## src/rtl/if_id_stage.sv

```systemverilog
// Fetch front end: program counter, IF/ID pipeline register, load-use hazard detection,
// taken-branch flush and saturating debug event counters.
module if_id_stage #(
  parameter logic [63:0] PC_RESET  = 64'd0,
  parameter logic [31:0] NOP_INSTR = 32'hD503201F
) (
  input  logic        clk,
  input  logic        reset,
  input  logic [31:0] instr_IF,
  input  logic        br_taken,
  input  logic [63:0] br_target,
  input  logic        MemRead_IDEX,
  input  logic [4:0]  Rd_EX,
  input  logic        src_Rd_ID,
  output logic [63:0] pc_IF,
  output logic [31:0] instr_ID,
  output logic [63:0] pc_ID,
  output logic        valid_ID,
  output logic        stall,
  output logic [15:0] stall_cnt,
  output logic [15:0] flush_cnt
);

  logic [63:0] pc_if_q, pc_if_d;
  logic [31:0] instr_id_q, instr_id_d;
  logic [63:0] pc_id_q, pc_id_d;
  logic        valid_id_q, valid_id_d;
  logic [15:0] stall_cnt_q, stall_cnt_d;
  logic [15:0] flush_cnt_q, flush_cnt_d;

  logic [4:0] rn, rm, rt;
  logic       unused_tgt_bits;

  assign rn = instr_id_q[9:5];
  assign rm = instr_id_q[20:16];
  assign rt = instr_id_q[4:0];

  // Branch targets are word aligned; the low bits are dropped rather than trusted.
  assign unused_tgt_bits = ^br_target[1:0];

  // Rm is compared even for formats without it: a spurious stall is safe, a missed one is not.
  assign stall = MemRead_IDEX && valid_id_q && (Rd_EX != 5'd31) &&
                 ((rn == Rd_EX) || (rm == Rd_EX) || (src_Rd_ID && (rt == Rd_EX)));

  always_comb begin
    pc_if_d     = pc_if_q;
    instr_id_d  = instr_id_q;
    pc_id_d     = pc_id_q;
    valid_id_d  = valid_id_q;
    stall_cnt_d = stall_cnt_q;
    flush_cnt_d = flush_cnt_q;
    if (stall) begin
      // Branch decision in ID uses a stale operand while stalled, so it is ignored.
      if (stall_cnt_q != 16'hFFFF) stall_cnt_d = stall_cnt_q + 16'd1;
    end else if (br_taken) begin
      pc_if_d    = {br_target[63:2], 2'b00};
      instr_id_d = NOP_INSTR;
      pc_id_d    = pc_if_q;
      valid_id_d = 1'b0;
      if (flush_cnt_q != 16'hFFFF) flush_cnt_d = flush_cnt_q + 16'd1;
    end else begin
      pc_if_d    = pc_if_q + 64'd4;
      instr_id_d = instr_IF;
      pc_id_d    = pc_if_q;
      valid_id_d = 1'b1;
    end
  end

  always_ff @(posedge clk or negedge reset) begin
    if (!reset) begin
      pc_if_q     <= PC_RESET;
      instr_id_q  <= NOP_INSTR;
      pc_id_q     <= 64'd0;
      valid_id_q  <= 1'b0;
      stall_cnt_q <= 16'd0;
      flush_cnt_q <= 16'd0;
    end else begin
      pc_if_q     <= pc_if_d;
      instr_id_q  <= instr_id_d;
      pc_id_q     <= pc_id_d;
      valid_id_q  <= valid_id_d;
      stall_cnt_q <= stall_cnt_d;
      flush_cnt_q <= flush_cnt_d;
    end
  end

  assign pc_IF     = pc_if_q;
  assign instr_ID  = instr_id_q;
  assign pc_ID     = pc_id_q;
  assign valid_ID  = valid_id_q;
  assign stall_cnt = stall_cnt_q;
  assign flush_cnt = flush_cnt_q;

endmodule

```

## config.mk

```make
export PLATFORM = ihp-sg13g2
export DESIGN_NAME = if_id_stage
export DESIGN_NICKNAME = d
export VERILOG_FILES = /design/src/rtl/if_id_stage.sv
export SDC_FILE = /design/constraint.sdc
export NUM_CORES = 1
export LEC_CHECK = 0
export BUFFER_PORTS_ARGS = -buffer_cell sg13g2_buf_2
export CORE_MARGIN = 20
export CORE_UTILIZATION = 50
export DETAILED_ROUTE_END_ITERATION = 12
export PLACE_DENSITY_LB_ADDON = 0.12
export SLEW_MARGIN = 20
export SYNTH_ARGS = -nofsm -noshare
export SYNTH_HDL_FRONTEND = slang
export SYNTH_SLANG_ARGS = --single-unit
```

## constraint.sdc

```tcl
create_clock -name clk -period 1.8 [get_ports clk]
set_clock_uncertainty 0.15 [all_clocks]
set_input_delay 0.36 -clock clk [delete_from_list [all_inputs] [get_ports clk]]
set_output_delay 0.36 -clock clk [all_outputs]
set_load 0.02 [all_outputs]
```

==> impl_metrics.toml, run 1 <==
[yosys]
yosysWarnings = 1
synth_area_per_cell_um2 = 17.1
ys.flop_type = "dfrbpq_1"
synth-seq-cells = 189
synthCells = 1054
synthesis.area_um2 = 18000
synth_cell_types = 32
ys_seq_area_frac = 0.514

[grt]
grt_usage = 0.112
grt_pass1_wl_um = 67600
grt_overflow = 0
grt_max_degree = 17
antenna_found_initial = 0
first_global_vias = 9383

[detailed_routing]
vias_per_cell = 6.00
wl_per_cell_um = 29.8
first_iter_violations = 551
routed_wl_um = 45800
wl_metal3_um = 21600
highest_layer = "Metal4"
route.metal4.wl_um = 724
drc = 0
metal2Wirelength_um = 23500
drtPass1Iterations = 5
final_antenna_net_count = 0
vias = 9220

[floorplanning]
die_w_um = 230
num_rows = 49
io_pins = 300
die_area_um2 = 52800
core_area_um2 = 35100
start_util = 0.513
die_y_um = 230
nWellTaps = 0

[power]
powerDensity_nw_per_um2 = 500
leakagePower_nw = 883
combPwrFrac = 0.136
sw_frac_of_total = 0.206
switching_power_mw = 2.47
p_int_mw = 9.49
irDropWorstVdd_uv = 34000
p_total_mw = 12.0
p_clk_frac = 0.330
p_seq_frac = 0.534

[sta]
slew_viol_final = 0
max_freq_mhz = 548
finalCritPeriodShare = 1.01
rsz0062_at_grt = "yes"
relSlewSlack = 0.886
setup_tns_ns = -0.0259
drv_fanout = 1
worst_slew_pin_slew_ns = 0.286
fin_ws_ns = -0.0259
hold_violations = 0
fin_crit_ns = 1.83
setup_violations = 1

[layout]
num-nets-final = 1642
area_delta_synth_final_pct = 32.8
antenna_cells = 0
postLayoutCoreUtil = 0.682
layout-drive-gt1-share = 0.292
stdcell_area_um2 = 23900

[cts]
clock-root-buffer = "buf_8"
htreeDepth = 5
clock_latency_ns = 0.37
clk_pin_slew_ns = 0.03
cts.path.max_buffers = 3
cts_sinks = 189
cts_made_buffers = 49
cts_tree = "built"

[hold_path]
holdPathStages = 3
min_from = "instr_IF[22]"
hold_class = "in -> reg"
hold_path_end = "instr_ID[22]$_DFFE_PN0N_"

[flow_run]
cap_violations = 0

[placed_design]
dp_hpwl_um = 36500
placed_area_um2 = 21800
place.gp.congestion = 0.563
numPortBuffers = 293

[worst_setup_path]
regToRegEndpoint = "pc_IF[48]$_DFFE_PN0N_"
cp_data_arrival_time_ns = 1.32
cp-end-kind = "output port"
cpLargestDelayFamily = "buffers and inverters"
path_cells = "xor2_1, nor3_2, nand2_2, a21o_1, inv_2, buf_8, buf_16"
cp_num_buf_inv = 3
worstPathMaxFanout = 6
r2r_start = "pc_IF[3]$_DFFE_PN0N_"
cp_slowest_stage_delay_ns = 0.21
r2r_setup_slack_ns = 0.06
cp.required_ns = 1.29
crit_type = "reg -> out"
startpoint_type = "flip-flop"
reg2reg_depth = 9
slowest_stage = "dfrbpq_1"

[status]
outcome = "complete, but fails checks"
violations = "max-fanout violations, negative setup slack"
layout by cell type, fill, tap and decap left out, types with 19 or more instances in the layout:
cell type / instances
nor4_1: 19
xnor2_1: 31
buf_8: 61
nor3_1: 36
buf_2: 331
mux2_1: 51
nor2_1: 62
nand2_1: 101
and2_1: 25
nand4_1: 44
inv_1: 49
a21oi_1: 29
o21ai_1: 85
buf_1: 145
nand3_1: 58
a22oi_1: 27
buf_16: 21
dfrbpq_1: 184
kinds of logic (layout without fill, tap and decap cells):
kind of cell              count (synthesis)  count (layout)  share of synthesized area
AOI/OAI and AO/OA                       159             159                     0.0873
xor gates and xnor gates                 41              41                     0.0330
buffers and inverters                   151             631                     0.0707
DFF                                     189             189                      0.514
muxes                                    51              51                     0.0513
other                                     1               4                   0.000403
and+or+nand+nor                         462             462                      0.244
routing by layer:
layer	up-vias	GRT usage
Metal1	4813	-
Metal2	4270	0.267
Metal3	137	0.187
Metal4	0	0.000584
Metal5	-	0
tightest hold or removal path: stages:
cell and delay [ns]:
buf_2 0.06, nand2_1 0.04, o21ai_1 0.05
flip-flops by register name (all words and copies together) (netlist names):
signal / flops
valid_ID: 1
flush_cnt: 16
stall_cnt: 16
pc_ID: 62
pc_IF: 62
instr_ID: 32
timing repair:
item,in CTS,in global routing
endpoints found under the setup margin,14,63
setup buffers,5,24
endpoints found under the hold margin,13,0
pin swaps,7,16
gates resized for setup,7,35
hold buffers,13,0
final cells by class:
type                    instances  area (um^2)
clock buffers                  49         1500
fillers                      1682        11200
multi-input cells             713         7570
repair buffers                532         5300
tie cells                       4         29.0
flip-flops and latches        189         9270
clock inverters                 3         16.3
inverters                      47          258
cell usage after synthesis (29+ instances only):
| library cell | count | share of area |
|---|---|---|
| nor3_1 | 37 | 0.019 |
| xnor2_1 | 31 | 0.025 |
| nor2_1 | 62 | 0.025 |
| nand4_1 | 44 | 0.027 |
| o21ai_1 | 85 | 0.043 |
| inv_1 | 47 | 0.014 |
| dfrbpq_1 | 189 | 0.51 |
| nand3_1 | 58 | 0.029 |
| buf_1 | 60 | 0.024 |
| nand2_1 | 102 | 0.041 |
| a21oi_1 | 29 | 0.015 |
| mux2_1 | 51 | 0.051 |
worst max-delay path by stage:
stage / start / endpoint / slack, ns / depth (start not counted)
floorplan: Rd_EX[0] / stall / 0.02 / 9
global placement: Rd_EX[1] / pc_ID[5]$_DFFE_PN0N_ / -0.07 / 10
detailed placement: Rd_EX[1] / pc_IF[4]$_DFFE_PN0N_ / -0.30 / 12
CTS: instr_ID[0]$_DFFE_PN1N_ / stall / -0.07 / 7
global route: instr_ID[1]$_DFFE_PN1N_ / stall / -0.13 / 7
finish: instr_ID[18]$_DFFE_PN0N_ / stall / -0.03 / 7
power groups by stage:
stage                     registers, mW  logic [mW]  clock network, mW
after floorplan                    6.63       0.630                  0
after global placement             6.42        1.57                  0
after detailed placement           6.43        1.59                  0
after CTS                          6.39        1.62               3.99
after global routing               6.44        1.76               4.17
final                              6.39        1.63               3.94
per-stage QoR:
stage | setup WS, ns | std cells | hold WS [ns]
floorplan | 0.0159 | 1057 | 0.172
CTS | -0.0725 | 1515 | 0.000611
detailed placement | -0.300 | 1445 | 0.126
global placement | -0.0723 | 1444 | 0.121
finish | -0.0259 | 1537 | 0.0238
global route | -0.134 | 1537 | -0.00140
Note: power is estimated with default switching activity, not from simulation.
==> run 2, diff against run 1 <==
- ABC_AREA: default -> 1
==> run 2 against run 1 <==
  * Critical endpoint is now pc_IF[58]$_DFFE_PN0N_
  * The flow still finishes with violations (max-fanout violations, negative setup slack)
  * Critical path depth is 12 higher
  * Sequential share of layout area is 0.95 points higher
  * Synthesized area fell by 11%
  * Cell area fell by 2.2%
  * Die area fell by 9.5%
  * Maximum frequency fell by 23%
  * Non-clock buffer count is 98 higher
==> impl_metrics.toml, run 2 <==
[sta]
fin_ws_ns = -0.563
worst_slew_pin_slew_ns = 0.236
drv_fanout = 1
max_freq_mhz = 423
hold_violations = 0
fin_crit_ns = 2.36
relSlewSlack = 0.906
rsz0062_at_grt = "yes"
finalCritPeriodShare = 1.31
setup_violations = 59
slew_viol_final = 0

[floorplanning]
die_w_um = 219
core_area_um2 = 31000
nWellTaps = 0
io_pins = 300
die_y_um = 219
die_area_um2 = 47800
start_util = 0.516
num_rows = 46

[cts]
cts_tree = "built"
clock_latency_ns = 0.37
cts_sinks = 189
cts.path.max_buffers = 3
clk_pin_slew_ns = 0.03
htreeDepth = 5
clock-root-buffer = "buf_8"
cts_made_buffers = 49

[grt]
antenna_found_initial = 0
grt_pass1_wl_um = 66000
first_global_vias = 9237
grt_usage = 0.120
grt_overflow = 0
grt_max_degree = 17

[power]
powerDensity_nw_per_um2 = 534
leakagePower_nw = 674
irDropWorstVdd_uv = 11200

[worst_setup_path]
r2r_setup_slack_ns = -0.56
worstPathMaxFanout = 3
crit_type = "reg -> reg"
cp_data_arrival_time_ns = 2.46
reg2reg_depth = 19
regToRegEndpoint = "pc_IF[58]$_DFFE_PN0N_"
r2r_start = "pc_IF[3]$_DFFE_PN0N_"
cp-end-kind = "flip-flop"
cp.required_ns = 1.90
startpoint_type = "flip-flop"

[hold_path]
hold_class = "in -> reg"
hold_path_end = "instr_ID[15]$_DFFE_PN0N_"
min_from = "instr_IF[15]"
holdPathStages = 3

[yosys]
yosysWarnings = 1
ys.flop_type = "dfrbpq_1"
synth_top_area_frac = 0.580
netlist_top_cells_count = "dfrbpq_1 (189), inv_1 (121), nand2_1 (112), o21ai_1 (95), nor2_1 (86)"
post-synth-top-count-cell = "dfrbpq_1"
yosysTopAreaCell = "dfrbpq_1"
synthTopCellsByArea = "dfrbpq_1 (58%), o21ai_1 (5.4%), xnor2_1 (5.4%), nand2_1 (5.1%), a22oi_1 (4.4%)"
synth-seq-cells = 189
ys_seq_area_frac = 0.580
synthesis.area_um2 = 16000
synth_area_per_cell_um2 = 17.1
synthCells = 936
synth_cell_types = 28

[status]
violations = "max-fanout violations, negative setup slack"
outcome = "complete, but fails checks"

[detailed_routing]
drtPass1Iterations = 4
final_antenna_net_count = 0
routed_wl_um = 44200
first_iter_violations = 412
vias_per_cell = 5.49
vias = 8669
wl_per_cell_um = 28.0
drc = 0

[layout]
stdcell_area_um2 = 23400
area_delta_synth_final_pct = 46.7
postLayoutCoreUtil = 0.756
final_cell_mix = "buf_2 (341), buf_1 (236), dfrbpq_1 (174)"
num-nets-final = 1680
layout-drive-gt1-share = 0.345
antenna_cells = 0
final_common_cell = "buf_2"

[placed_design]
placed_area_um2 = 20500
place_ws_ns = -0.612
place.gp.congestion = 0.592
numPortBuffers = 293
dp_hpwl_um = 33200

[flow_run]
cap_violations = 0
==> run 2: power breakdown <==
group / internal [mW] / switching, mW
clock network: 2.67 / 1.32
registers: 6.30 / 0.259
logic: 0.844 / 1.12
==> run 2: worst max-delay path, cell delays in order, from the launching register on <==
cell	delay, ns
dfrbpq_2	0.18
nand2_2	0.06
nor3_2	0.08
nand4_1	0.16
nor3_2	0.11
nand4_1	0.11
buf_2	0.12
nor3_2	0.10
nand4_1	0.15
nor3_2	0.16
nand3_1	0.16
nor2_2	0.10
nand2b_2	0.07
nor2b_2	0.07
nand2_2	0.09
nor2_2	0.10
nand3_1	0.09
xnor2_1	0.11
nand2_1	0.04
nand2_1	0.04
==> run 2: area by class of cell <==
type / count / area (um^2)
clock buffers: 53 / 1530
clock inverters: 3 / 16.3
fillers: 1303 / 7550
inverters: 123 / 735
multi-input cells: 577 / 5940
flip-flops and latches: 189 / 9290
tie cells: 4 / 29.0
repair buffers: 630 / 5880
==> run 2: worst max-delay path by stage <==
stage	start	endpoint	slack, ns	cells past startpoint
after floorplan	pc_IF[2]$_DFFE_PN0N_	pc_IF[61]$_DFFE_PN0N_	-0.80	17
after global placement	pc_IF[3]$_DFFE_PN0N_	pc_IF[58]$_DFFE_PN0N_	-0.51	19
after detailed placement	pc_IF[3]$_DFFE_PN0N_	pc_IF[63]$_DFFE_PN0N_	-0.61	18
after CTS	pc_IF[4]$_DFFE_PN0N_	pc_IF[63]$_DFFE_PN0N_	-0.54	18
after global routing	pc_IF[3]$_DFFE_PN0N_	pc_IF[63]$_DFFE_PN0N_	-0.80	18
final	pc_IF[3]$_DFFE_PN0N_	pc_IF[58]$_DFFE_PN0N_	-0.56	19
==> run 2: metal layers <==
metal	vias up	GRT usage	routed length (um)
Metal5	-	0	1
Metal4	2	0.00396	1070
Metal3	160	0.200	20500
Metal2	3989	0.286	22600
Metal1	4518	-	-
==> run 2: kinds of logic after synthesis <==
group	Yosys count	share of synthesized area
multiplexers	20	0.0227
AND/OR/NAND/NOR	270	0.136
AO/OA/AOI/OAI	216	0.131
buffers and inverters	169	0.0655
flip-flops	189	0.580
XOR/XNOR	71	0.0646
other	1	0.000455
==> run 2: through the flow <==
stage / setup TNS, ns / instances / power (mW) / hold slack (ns)
after floorplan: -15.06 / 939 / 7.42 / 0.118
after global placement: -18.58 / 1420 / 8.37 / 0.130
after detailed placement: -22.48 / 1420 / 8.39 / 0.135
after CTS: -13.11 / 1596 / 12.5 / 0.00126
after global routing: -25.26 / 1579 / 12.9 / 0.00740
final: -13.74 / 1579 / 12.5 / 0.0322
==> run 2: repair_timing <==
action / in CTS / in global routing
endpoints found under the setup margin: 62 / 108
hold endpoints to repair: 25 / 1
hold buffers: 25 / 1
pin swaps: 27 / 32
gates resized for setup: 48 / 46
setup buffers: 96 / 23
==> run 3, diff against run 2 <==
- PLACE_DENSITY: default -> 0.79
- PLACE_DENSITY_LB_ADDON: 0.12 -> default
==> run 3 against run 2 <==
  * The run still ends with max-fanout violations, negative setup slack unresolved
  * Combinational power up 18%
  * Total power up 2.9%
  * Maximum frequency is 5.4% lower
  * Non-clock buffer count rose by 27
  * Register-to-register slack worse by 0.13 ns
  * Sequential share of layout area decreased by 0.70 points
  * Die area unchanged
  * Via count increased by 9.0%
  * Routed wire length grew 11%
  * Final cell count is 1.6% higher
  * Cell area increased by 1.8%
==> impl_metrics.toml, run 3 (synthesis gave the netlist of run 2 again) <==
[status]
outcome = "complete, but fails checks"
violations = "max-fanout violations, negative setup slack"

[detailed_routing]
vias_per_cell = 5.89
drc = 0
final_antenna_net_count = 0
drtPass1Iterations = 5
routed_wl_um = 48900
first_iter_violations = 758
wl_per_cell_um = 30.5
vias = 9448

[floorplanning]
core_area_um2 = 31000
die_area_um2 = 47800
io_pins = 300
die_w_um = 219
start_util = 0.516
nWellTaps = 0
num_rows = 46
die_y_um = 219

[sta]
setup_tns_ns = -21.52
setup_violations = 66
fin_crit_ns = 2.50
finalCritPeriodShare = 1.39
max_freq_mhz = 400
rsz0062_at_grt = "yes"
fin_ws_ns = -0.698
relSlewSlack = 0.893
hold_violations = 0
worst_slew_pin_slew_ns = 0.268
drv_fanout = 1
slew_viol_final = 0

[placed_design]
placed_area_um2 = 20600
dp_hpwl_um = 34100
place.gp.congestion = 0.615
numPortBuffers = 293

[worst_setup_path]
r2r_setup_slack_ns = -0.70
cp_data_arrival_time_ns = 2.59
slowest_stage = "nand4_1"
cp_slowest_stage_delay_ns = 0.22
reg2reg_depth = 16
worstPathMaxFanout = 3
cp.required_ns = 1.89
path_cells = "nand2_2, nor3_2, nand4_1, nor3_2, nand4_1, buf_2, nor3_2, nand4_1, nor3_2, nand4_1, nor3_2, nand3_1, buf_2, nor2_2, xnor2_1, o21ai_1"
path_common_cell = "nor3_2"
r2r_start = "pc_IF[3]$_DFFE_PN0N_"
cp-end-kind = "flip-flop"
startpoint_type = "flip-flop"
cp_num_buf_inv = 2
cpLargestDelayFamily = "simple AND/OR/NAND/NOR gates"
crit_type = "reg -> reg"
regToRegEndpoint = "pc_IF[55]$_DFFE_PN0N_"

[grt]
grt_pass1_wl_um = 70300
first_global_vias = 9361
antenna_found_initial = 0
grt_overflow = 0
grt_max_degree = 17
grt_usage = 0.129

[hold_path]
min_from = "br_target[41]"
hold_class = "in -> reg"
hold_path_end = "pc_IF[41]$_DFFE_PN0N_"
holdPathStages = 3

[layout]
layout-drive-gt1-share = 0.337
area_delta_synth_final_pct = 49.2
stdcell_area_um2 = 23800
postLayoutCoreUtil = 0.769
antenna_cells = 0
num-nets-final = 1707
final_common_cell = "buf_2"
final_cell_mix = "buf_2 (326), buf_1 (259), dfrbpq_1 (176)"

[cts]
cts_sinks = 189
clock_latency_ns = 0.37
clk_pin_slew_ns = 0.03
cts_made_buffers = 49
cts.path.max_buffers = 3
clock-root-buffer = "buf_8"
cts_tree = "built"
htreeDepth = 5

[power]
irDropWorstVdd_uv = 10600
leakagePower_nw = 678
p_total_mw = 12.9
powerDensity_nw_per_um2 = 540

[flow_run]
cap_violations = 0
## run 3: cell types whose count changed in the layout (fill, tap and decap cells not counted), sizes merged
cell	delta
dlygate4sd3	+3
buf	+22
## run 3: timing repair
| action | in CTS | in global routing |
|---|---|---|
| hold endpoints to repair | 28 | 1 |
| gates resized for setup | 25 | 73 |
| hold buffers | 28 | 1 |
| pin swaps | 18 | 45 |
| endpoints found under the setup margin | 55 | 125 |
| setup buffers | 92 | 47 |
## run 3: cell type report
type | count | area (um^2)
clock buffer | 51 | 1520
clock inverter | 3 | 16.3
fill | 1162 | 7140
inverter | 123 | 748
multi-input combinational | 577 | 5940
sequential | 189 | 9280
tie | 4 | 29.0
timing repair buffer | 657 | 6290
## run 3: metrics by stage
step / hold slack (ns) / setup WS (ns) / instances
floorplan: 0.118 / -0.798 / 939
global placement: 0.128 / -0.477 / 1414
detailed placement: 0.132 / -0.590 / 1414
CTS: 0.000296 / -0.579 / 1577
global route: 0.00594 / -0.840 / 1604
finish: 0.0339 / -0.698 / 1604
## run 3: report_power, final
group,switching (mW),internal [mW]
Combinational,1.30,1.02
Clock,1.33,2.65
Sequential,0.272,6.30
## run 3: worst max path at each step
stage	from	endpoint	slack [ns]	cells after the start
after floorplan	pc_IF[2]$_DFFE_PN0N_	pc_IF[61]$_DFFE_PN0N_	-0.80	17
after global placement	pc_IF[3]$_DFFE_PN0N_	pc_IF[60]$_DFFE_PN0N_	-0.48	19
after detailed placement	pc_IF[3]$_DFFE_PN0N_	pc_IF[58]$_DFFE_PN0N_	-0.59	19
after CTS	pc_IF[3]$_DFFE_PN0N_	pc_IF[55]$_DFFE_PN0N_	-0.58	16
after global routing	pc_IF[3]$_DFFE_PN0N_	pc_IF[63]$_DFFE_PN0N_	-0.84	18
final	pc_IF[3]$_DFFE_PN0N_	pc_IF[55]$_DFFE_PN0N_	-0.70	16
## run 3: layer usage
layer   wire [um]  track usage  vias to the layer above
Metal5         41            0                        -
Metal4       3380       0.0145                        9
Metal3      20500        0.193                      470
Metal2      25000        0.324                     4396
Metal1          -            -                     4573
## run 3: tightest hold or removal path: stages
cell	delay, ns
buf_2	0.05
a22oi_1	0.05
nand2_1	0.03
